## src/rtl/shift_add_multiplier.sv

```systemverilog
// Sequential unsigned multiplier: one multiplier bit per clock, LSB first.
// Each operation takes exactly WIDTH RUN cycles and uses a valid/ready handshake on both sides.
module shift_add_multiplier #(
  parameter int WIDTH = 8
) (
  input  logic                 clk,
  input  logic                 rst,
  input  logic                 in_valid,
  output logic                 in_ready,
  input  logic [WIDTH-1:0]     a,
  input  logic [WIDTH-1:0]     b,
  output logic                 out_valid,
  input  logic                 out_ready,
  output logic [2*WIDTH-1:0]   product,
  output logic                 busy
);

  typedef enum logic [1:0] {
    S_IDLE = 2'd0,
    S_RUN  = 2'd1,
    S_DONE = 2'd2
  } state_t;

  localparam int              CW       = $clog2(WIDTH) + 1;
  localparam logic [CW-1:0]   LAST_BIT = CW'(WIDTH - 1);

  state_t                r_state;
  state_t                w_state_next;
  logic [2*WIDTH-1:0]    r_mcand;
  logic [WIDTH-1:0]      r_mplier;
  logic [2*WIDTH-1:0]    r_acc;
  logic [CW-1:0]         r_cnt;
  logic [2*WIDTH-1:0]    r_product;
  logic [2*WIDTH-1:0]    w_addend;
  logic [2*WIDTH-1:0]    w_sum;
  logic                  w_accept;
  logic                  w_last;

  assign w_accept = in_valid && in_ready;
  assign w_last   = (r_cnt == LAST_BIT);
  assign w_addend = r_mplier[0] ? r_mcand : '0;
  assign w_sum    = r_acc + w_addend;

  always_ff @(posedge clk) begin
    if (rst) begin
      r_state <= S_IDLE;
    end else begin
      r_state <= w_state_next;
    end
  end

  always_comb begin
    w_state_next = r_state;
    case (r_state)
      S_IDLE:  if (w_accept)  w_state_next = S_RUN;
      S_RUN:   if (w_last)    w_state_next = S_DONE;
      S_DONE:  if (out_ready) w_state_next = S_IDLE;
      default:                w_state_next = S_IDLE;
    endcase
  end

  // in_ready is masked by rst so nothing can be accepted on a reset edge.
  always_comb begin
    in_ready  = (r_state == S_IDLE) && !rst;
    busy      = (r_state == S_RUN);
    out_valid = (r_state == S_DONE);
  end

  always_ff @(posedge clk) begin
    if (rst) begin
      r_mcand   <= '0;
      r_mplier  <= '0;
      r_acc     <= '0;
      r_cnt     <= '0;
      r_product <= '0;
    end else begin
      case (r_state)
        S_IDLE: begin
          if (w_accept) begin
            r_mcand  <= {{WIDTH{1'b0}}, a};
            r_mplier <= b;
            r_acc    <= '0;
            r_cnt    <= '0;
          end
        end
        S_RUN: begin
          r_acc    <= w_sum;
          r_mcand  <= r_mcand << 1;
          r_mplier <= r_mplier >> 1;
          r_cnt    <= r_cnt + 1'b1;
          // Product is only updated here, so it holds across DONE and the following IDLE.
          if (w_last) begin
            r_product <= w_sum;
          end
        end
        default: begin
        end
      endcase
    end
  end

  assign product = r_product;

endmodule

```

## config.mk

```make
export PLATFORM = asap7
export DESIGN_NAME = shift_add_multiplier
export DESIGN_NICKNAME = d
export VERILOG_FILES = /design/src/rtl/shift_add_multiplier.sv
export SDC_FILE = /design/constraint.sdc
export NUM_CORES = 1
export LEC_CHECK = 0
export BUFFER_PORTS_ARGS = -buffer_cell BUFx4_ASAP7_75t_R
export CAP_MARGIN = 20
export CORE_MARGIN = 1
export CORE_UTILIZATION = 50
export CORNER = WC
export DETAILED_ROUTE_END_ITERATION = 8
export PLACE_DENSITY = 0.7
export SETUP_SLACK_MARGIN = 40.0
export SLEW_MARGIN = 0
export SYNTH_ARGS = -nofsm -noshare
export SYNTH_HDL_FRONTEND = slang
export SYNTH_SLANG_ARGS = --single-unit
```

## constraint.sdc

```tcl
# times in ps, capacitances in fF
create_clock -name clk -period 960 [get_ports clk]
set_input_delay 96 -clock clk [delete_from_list [all_inputs] [get_ports clk]]
set_output_delay 96 -clock clk [all_outputs]
set_load 1 [all_outputs]
```

==> run metrics, run 1 <==
vias per cell 7.39; Clock Sinks 62; Port Buffers 38; CP max FO 61; final wirelength 1190 um; Setup crit end kind flop; TritonCTS Buffers 9; period utilization 64.9%; Worst Hold Path EP r_state[1]; ANT cells 0; Hold Crit Start out_ready; CTS tree done; Clock Latency Late Sink 94 ps; synthesis warning total 1; Reg2Reg Setup Slack 337 ps; sequential-to-total area share from yosys stat 27.9%; largest net degree at the start of global routing 62; register area 18.1 sq um; Routed WL per cell 2.02 um; setup bufs post-CTS 0; I/O Pins 39; clock-pin slew on the worst setup and hold paths 33 ps; multi-input logic area 39.2 sq um; Critical Path RT 1051 ps; Synth Register Bits 62; commonest non-fill, non-tap cell in the layout DFFHQNx1; Power Density 1990 mW/mm^2; placement-stage cell area 66.0 sq um; gr usage total 8.43%; class of the worst hold path in -> reg; worst setup path class reg -> reg; Cells after DPL 572; Peak VDD IR 0.955 mV; Max Cap Viol 0; Worst R2R Start r_mplier[0]; worst-margin pin slew 290 ps; Leak 921 nW; Max Freq 1600 MHz; DIE HEIGHT 13.4 um; status completed; Final Hold Fails 0; worst reg-to-reg path cell count 8; RSZ-0062 raised after global routing no; die area 179 sq um; Startpoint Class flop; GR Overflow Total 0; # resized after CTS 0; DP HPWL 847 um; Residual DRC 0; via count 4348; Synth Net Count 531; DRT antenna net count 0; Pre-Repair DR Iteration Count 4; Initial DRC Count 130; Final Max Slew Viols 0; post-layout min period 623 ps; Core ar. 126 sq um; share of layout cells above drive strength 1 42.3%; Synth Cell Area 64.9 sq um; worst hold path stage count 3; clock skew 7.13 ps; Setup violations, final 0; clk buf depth 2; most frequent cells in the layout DFFHQNx1 (61), INVx1 (49), BUFx4 (47); Root Buffer BUFx4; Horiz. Die Dim 13.4 um; Hold Buf Count CTS 0; Post-Synthesis Cells 510; first-pass GRT wire length 1940 um; Post-Syn Area per Cell 0.127 sq um; fin nets 522; Setup TNS Final 0 ps; gp weighted congestion 0.557; Finished Layout Cells 588; row count 41; Rel. slew slack 9.51%; starting density of the core 51.7%; Worst Path Arrival 714 ps; Design Area, Final 68.0 sq um; number of distinct library cells after synthesis 39; Area growth syn-to-layout 4.85%; number of fill cells 667; R2R Path End product[14]; vias in the first global route 4128; H-tree depth 3
## cells by family after synthesis
family | synth area share [%]
buffers and inverters | 11.8
DFF | 27.9
and+or+nand+nor | 22.0
adders and majority gates | 2.34
xor gates and xnor gates | 8.04
AOI/OAI and AO/OA | 28.0
## power by group
group	internal, W	total, W	switching (W)	leakage, nW
registers	0.0000624	0.0000655	0.00000297	162
clock network	0.0000289	0.0000525	0.0000236	36.7
logic	0.00000733	0.0000174	0.00000934	723
## cell usage after synthesis
| cell type | instances | area (sq um) |
|---|---|---|
| FAx1 | 1 | 0.204 |
| BUFx4f | 2 | 0.233 |
| OR4x1 | 10 | 1.02 |
| OA33x2 | 1 | 0.146 |
| AND4x2 | 2 | 0.233 |
| AND2x2 | 35 | 3.06 |
| BUFx12f | 2 | 0.525 |
| NOR2x1 | 18 | 1.57 |
| NOR3x1 | 3 | 0.481 |
| BUFx3 | 10 | 0.875 |
| AO32x1 | 23 | 2.68 |
| OR4x2 | 1 | 0.117 |
| AO222x2 | 1 | 0.175 |
| INVx1 | 49 | 2.14 |
| OR5x1 | 6 | 0.700 |
| OA22x2 | 2 | 0.292 |
| AO211x2 | 6 | 1.40 |
| NAND3x1 | 1 | 0.160 |
| MAJx2 | 10 | 1.31 |
| OR2x2 | 25 | 2.19 |
| AO33x2 | 4 | 0.583 |
| OA21x2 | 20 | 2.04 |
| OR3x1 | 21 | 1.84 |
| AO221x1 | 3 | 0.437 |
| AO21x1 | 18 | 1.57 |
| XNOR2x1 | 6 | 1.05 |
| AO31x2 | 3 | 0.700 |
| DFFHQNx1 | 62 | 18.1 |
| AOI21x1 | 9 | 1.05 |
| OAI21x1 | 5 | 0.583 |
| AOI211x1 | 15 | 2.62 |
| NAND2x1 | 21 | 1.84 |
| OAI22x1 | 10 | 1.46 |
| AND3x1 | 12 | 1.05 |
| BUFx6f | 5 | 0.729 |
| BUFx2 | 43 | 3.13 |
| OA31x2 | 2 | 0.437 |
| OA211x2 | 17 | 1.98 |
| XNOR2x2 | 26 | 4.17 |
## sequential cells by signal, indices dropped and copies added (netlist names)
register,cells
product,16
r_mplier,8
r_state,2
r_acc,16
r_mcand,16
r_cnt,4
## per-stage QoR
stage | utilization [%] | power [W] | hold WS, ps | setup slack, ps
final | 54.2 | 0.000135 | 47.4 | 337
after detailed placement | 52.6 | 0.0000853 | 84.3 | 338
after floorplan | - | 0.0000837 | 81.0 | 249
after global placement | 52.6 | 0.0000851 | 83.7 | 344
after global routing | 54.2 | 0.000139 | 39.9 | 310
after CTS | 54.2 | 0.000136 | 43.4 | 331
## worst max-delay path by stage
stage	startpoint	endpoint	slack [ps]	depth (start not counted)
global placement	r_mplier[0]	product[14]	344	8
floorplan	r_mplier[0]	r_acc[12]	249	14
detailed placement	r_mplier[0]	product[14]	338	8
finish	r_mplier[0]	product[14]	337	8
global route	r_state[0]	busy	310	4
CTS	r_mplier[0]	product[14]	331	8
## layout make-up
type                    instances  area share [%]
clock inverters                 3           0.364
well taps                      82            3.51
multi-input cells             337            57.6
repair buffers                 42            6.15
inverters                      49            3.15
flip-flops and latches         62            26.6
clock buffers                  13            2.64
## critical path: stages (launching register included)
cell      delay (ps)
DFFHQNx3         101
BUFx3            111
NOR3x1            76
OR4x1             69
AO31x2            35
AO222x2           70
AND4x2            42
OR4x2             69
AND3x1            27
## routing by layer
layer / wire, um / GRT usage [%] / vias up
M7: 0 / 0 / -
M6: 0 / 0 / 0
M5: 23 / 1.93 / 0
M4: 101 / 3.30 / 30
M3: 617 / 17.6 / 212
M2: 443 / 18.1 / 2356
M1: - / - / 1750
Note: power is estimated with default switching activity, not from simulation.
==> inputs of run 2 (changes only) <==
--- a/config.mk
+++ b/config.mk
@@ -5,13 +5,14 @@
 export SDC_FILE = /design/constraint.sdc
 export NUM_CORES = 1
 export LEC_CHECK = 0
+export ABC_AREA = 1
 export BUFFER_PORTS_ARGS = -buffer_cell BUFx4_ASAP7_75t_R
 export CAP_MARGIN = 20
 export CORE_MARGIN = 1
 export CORE_UTILIZATION = 50
 export CORNER = WC
 export DETAILED_ROUTE_END_ITERATION = 8
-export PLACE_DENSITY = 0.7
+export PLACE_DENSITY = 0.73
 export SETUP_SLACK_MARGIN = 40.0
 export SLEW_MARGIN = 0
 export SYNTH_ARGS = -nofsm -noshare
==> constraint.sdc (replaced) <==
# times in ps, capacitances in fF
create_clock -name clk -period 555 [get_ports clk]
set_input_delay 55.5 -clock clk [delete_from_list [all_inputs] [get_ports clk]]
set_output_delay 55.5 -clock clk [all_outputs]
set_load 1 [all_outputs]
==> run metrics, run 2 <==
Net Sw Power 0.0000561 W; Clock Latency Late Sink 93 ps; clk buf depth 2; Synth async-reset ratio 0%; Critical Path RT 624 ps; TritonCTS Buffers 9; H-tree depth 3; class of the worst hold path in -> reg; share of layout cells above drive strength 1 31.7%; count leader, synth INVx1; Pre-Repair DR Iteration Count 4; CTS tree done; Combinational Power Share 14.4%; Rel. slew slack 37.9%; Finished Layout Cells 626; Root Buffer BUFx4; synth top area cells DFFHQNx1 (30%), AOI21x1 (10%), NOR2x1 (6.9%); Cells after DPL 607; Synth Register Bits 62; Clock Sinks 62; first-pass GRT wire length 1750 um; Setup crit end kind flop; gp weighted congestion 0.566; Final Hold Fails 0; Leak 899 nW; RSZ-0062 raised after global routing yes; I/O Pins 39; area leader, netlist DFFHQNx1; pre-CTS setup slack 51.5 ps; final worst slack 54.2 ps; Reg2Reg Setup Slack 54 ps; Power Density 3230 mW/mm^2; Post-Syn Area per Cell 0.118 sq um; Port Buffers 38; worst setup path class reg -> reg; final core occ 56.3%; Post-Synthesis Cells 506; Initial DRC Count 63; fin nets 562; Design Area, Final 65.9 sq um; synthesis warning total 1; Core ar. 117 sq um; DP HPWL 793 um; xor/xnor cell area share of the yosys netlist 5.68%; post-layout min period 501 ps; Post-synth top flop DFFHQNx1; GR Overflow Total 0; Worst R2R Start r_mplier[0]; Final Max Slew Viols 0; Peak VDD IR 1.54 mV; via count 4023; starting density of the core 50.8%; DIE HEIGHT 12.9 um; P_int 0.000156 W; commonest non-fill, non-tap cell in the layout INVx1; Max Freq 2000 MHz; CP max FO 10; Max Cap Viol 0; Routed WL per cell 1.66 um; die area 167 sq um; largest family of logic cells by synthesized area compound AO/OA/AOI/OAI gates; sequential-to-total area share from yosys stat 30.3%; clock group share of total power 33.9%; Horiz. Die Dim 12.9 um; synth cell count leaders INVx1 (79), DFFHQNx1 (62), AOI21x1 (53), NOR2x1 (47), NAND2x1 (46); vias per cell 6.43; ANT cells 0; Startpoint Class flop; gr usage total 8.16%; worst reg-to-reg path cell count 9; Synth Net Count 527; worst-margin pin slew 199 ps; Setup TNS Final 0 ps; Net Sw Frac 26.3%; Setup violations, final 0; crit path launch r_mplier[0]; Seq pwr share 51.7%; final wirelength 1040 um; share of the synthesized area in the top cell type 30.3%; number of distinct library cells after synthesis 28; worst hold path stage count 2; largest net degree at the start of global routing 38; vias in the first global route 3868; Area growth syn-to-layout 10.7%; clock-pin slew on the worst setup and hold paths 35 ps; Synth Cell Area 59.6 sq um; period utilization 90.2%; row count 40; clock skew 8.38 ps; most frequent cells in the layout INVx1 (77), DFFHQNx1 (62), AOI21x1 (53); Worst Path Arrival 569 ps; DRT antenna net count 0; simple-gate share of the synthesized area 23.9%; adder and majority gate portion of the synthesized area 0.563%; Residual DRC 0; Compound-Gate Fraction of Synth Area 29.4%; R2R Path End product[11]; status completed; crit path to product[11]; placement-stage cell area 64.0 sq um
## run 2: cell types whose count changed after synthesis, moves of 15 or more
cell,previous run,this run
AO21x1,18,41
OA21x2,20,35
NOR2x1,18,47
NAND2x1,21,46
OR2x2,25,3
BUFx2,43,22
XNOR2x2,26,2
INVx1,49,79
AOI21x1,9,53
XOR2x2,0,18
OR3x1,21,3
## run 2: what timing repair did
action | CTS | global route
resized for setup | 0 | 2
setup endpoints to repair | 0 | 8
setup buffers | 0 | 3
hold buffers | 0 | 0
## run 2: final cells by class
cell class,count,area (sq um)
Sequential cell,62,18.1
Tap cell,80,2.33
Fill cell,643,51.3
Timing Repair Buffer,51,5.00
Clock buffer,13,1.34
Inverter,79,3.48
Multi-Input combinational cell,338,35.5
Clock inverter,3,0.219
## run 2: kinds of logic after synthesis
group,count (synthesis)
AO/OA/AOI/OAI,163
XOR/XNOR,21
adder cells (fa/ha/maj),2
buffers and inverters,106
flip-flops,62
AND/OR/NAND/NOR,152
## run 2: power groups by stage
stage / Clock (W) / Sequential, W / Combinational (W)
2_1_floorplan: 0 / 0.000114 / 0.0000268
3_3_place_gp: 0 / 0.000114 / 0.0000301
3_5_place_dp: 0 / 0.000114 / 0.0000304
4_1_cts: 0.0000731 / 0.000110 / 0.0000305
5_1_grt: 0.0000768 / 0.000110 / 0.0000324
6_report: 0.0000721 / 0.000110 / 0.0000307
## run 2: worst min-delay path by stage
stage,startpoint,to,slack (ps)
2_1_floorplan,b[1],r_mplier[1],91
3_3_place_gp,r_mplier[2],r_mplier[2],97
3_5_place_dp,product[2],product[2],98
4_1_cts,rst,r_cnt[3],25
5_1_grt,rst,r_cnt[3],25
6_report,rst,r_cnt[3],28
## run 2: through the flow
| step | hold WS [ps] | power (W) |
|---|---|---|
| detailed placement | 98.0 | 0.000144 |
| global route | 24.9 | 0.000219 |
| CTS | 25.1 | 0.000214 |
| floorplan | 91.3 | 0.000141 |
| global placement | 96.8 | 0.000144 |
| finish | 27.8 | 0.000213 |
## run 2: worst max-delay path: stages, from the launching register on
cell and delay, ps:
DFFHQNx1 105, BUFx6f 52, NOR2x1 37, XOR2x2 66, NOR2x1 31, AOI21x1 27
OAI21x1 38, AOI21x1 39, XNOR2x2 62, AOI21x1 17
## run 2: per-layer routing
layer	up-vias	routed length, um	GRT usage, %	share of wire, %
M4	30	93	2.33	8.9
M3	176	501	16.2	48
M2	2132	418	18.4	40
M7	-	0	0	0
M5	0	27	2.93	2.6
M1	1685	-	-	-
M6	0	0	0	0
==> inputs of run 3 (changes only) <==
--- a/config.mk
+++ b/config.mk
@@ -5,7 +5,6 @@
 export SDC_FILE = /design/constraint.sdc
 export NUM_CORES = 1
 export LEC_CHECK = 0
-export ABC_AREA = 1
 export BUFFER_PORTS_ARGS = -buffer_cell BUFx4_ASAP7_75t_R
 export CAP_MARGIN = 20
 export CORE_MARGIN = 1
==> run metrics, run 3 (synthesis gave the netlist of run 1 again) <==
status finished, violations left; failing checks negative setup slack; GR Overflow Total 0; first-pass GRT wire length 1990 um; Finished Layout Cells 615; ANT cells 0; Area growth syn-to-layout 10.2%; via count 4603; Rel. slew slack 35.8%; vias in the first global route 4143; Leak 997 nW; row count 41; vias per cell 7.48; Horiz. Die Dim 13.4 um; DRT antenna net count 0; Setup violations, final 2; class of the worst hold path in -> reg; clock group share of total power 47.0%; final wirelength 1240 um; H-tree depth 3; Seq pwr share 40.8%; worst setup path class reg -> reg; post-layout min period 558 ps; Pre-Repair DR Iteration Count 4; commonest non-fill, non-tap cell in the layout DFFHQNx1; Core ar. 126 sq um; starting density of the core 51.7%; Final Hold Fails 0; gp weighted congestion 0.558; fin nets 549; die area 179 sq um; Max Cap Viol 0; TritonCTS Buffers 9; Cells after DPL 590; Critical Path RT 646 ps; Crit path max-delay family simple AND/OR/NAND/NOR gates; Peak VDD IR 2.36 mV; period utilization 101%; RSZ-0062 raised after global routing yes; Net Sw Frac 23.6%; Startpoint Class flop; Combinational Power Share 12.2%; clock skew 6.43 ps; Final Max Slew Viols 0; DIE HEIGHT 13.4 um; CP max stage delay 117 ps; Net Sw Power 0.0000652 W; Max Freq 1790 MHz; Power Density 3860 mW/mm^2; Port Buffers 38; share of layout cells above drive strength 1 45.2%; Buffers & Inverters on Critical Path 1; P_int 0.000210 W; critical-path cell list OR3x1, FAx1, INVx1, OR3x1, AO31x2, AO222x2, AND4x2, OR4x2, AND3x1; Design Area, Final 71.5 sq um; Routed WL per cell 2.02 um; largest net degree at the start of global routing 39; I/O Pins 39; final worst slack -3.02 ps; clk buf depth 2; slowest cell on the critical path DFFHQNx3; gr usage total 8.68%; Initial DRC Count 115; worst-margin pin slew 205 ps; Setup crit end kind flop; Root Buffer BUFx4; clock-pin slew on the worst setup and hold paths 35 ps; hold_ws 24.0 ps; CP max FO 4; Clock Latency Late Sink 95 ps; placement-stage cell area 67.4 sq um; CTS tree done; Worst Path Arrival 649 ps; Clock Sinks 62; most frequent cell on the critical path OR3x1; DP HPWL 883 um; most frequent cells in the layout DFFHQNx1 (61), INVx1 (49), BUFx4 (47); Residual DRC 0
[run 3: power groups by stage]
| stage | Sequential, W | Combinational (W) | Clock, W |
|---|---|---|---|
| 2_1_floorplan | 0.000114 | 0.0000320 | 0 |
| 3_3_place_gp | 0.000116 | 0.0000312 | 0 |
| 3_5_place_dp | 0.000117 | 0.0000315 | 0 |
| 4_1_cts | 0.000112 | 0.0000335 | 0.000130 |
| 5_1_grt | 0.000113 | 0.0000351 | 0.000134 |
| 6_report | 0.000112 | 0.0000336 | 0.000130 |
[run 3: cell type report]
type | instances | area (sq um)
inverters | 49 | 2.14
flip-flops and latches | 62 | 18.1
repair buffers | 69 | 6.59
well taps | 82 | 2.39
fillers | 639 | 54.0
multi-input cells | 337 | 39.2
clock inverters | 2 | 0.190
clock buffers | 14 | 2.87
[run 3: what timing repair did]
action,in CTS,in global routing
hold buffers,0,1
setup endpoints to repair,21,23
endpoints found under the hold margin,0,1
cloned,1,0
setup buffers,3,4
gates resized for setup,7,2
pin swaps,5,2
[run 3: worst register-to-register path, stage by stage (launching register included)]
cell and delay (ps):
DFFHQNx3 117, OR3x1 61, FAx1 44, INVx1 39, OR3x1 56, AO31x2 36
AO222x2 67, AND4x2 39, OR4x2 67, AND3x1 27
[run 3: worst paths after layout]
check	startpoint	end	slack, ps	cells after the start
min reg2reg	r_mplier[2]	r_mplier[2]	84	1
max	r_mplier[0]	product[14]	-3	9
min	out_ready	r_state[1]	24	4
max reg2reg	r_mplier[0]	product[14]	-3	9
[run 3: stage by stage]
step                setup TNS, ps  power (W)  utilization, %  worst slack [ps]
floorplan                    -686   0.000146               -             -90.2
global placement            -12.5   0.000148            53.7             -5.33
detailed placement          -37.1   0.000148            53.7             -12.4
CTS                         -19.8   0.000276            56.6             -9.30
global route                 -129   0.000282            57.0             -23.0
finish                      -4.13   0.000276            57.0             -3.02
[run 3: layer usage]
metal | global-route usage [%] | vias up | wire, um
M7 | 0 | - | 0
M6 | 0 | 0 | 0
M5 | 1.84 | 0 | 23
M4 | 3.43 | 40 | 121
M3 | 17.9 | 267 | 649
M2 | 19.0 | 2496 | 449
M1 | - | 1800 | -
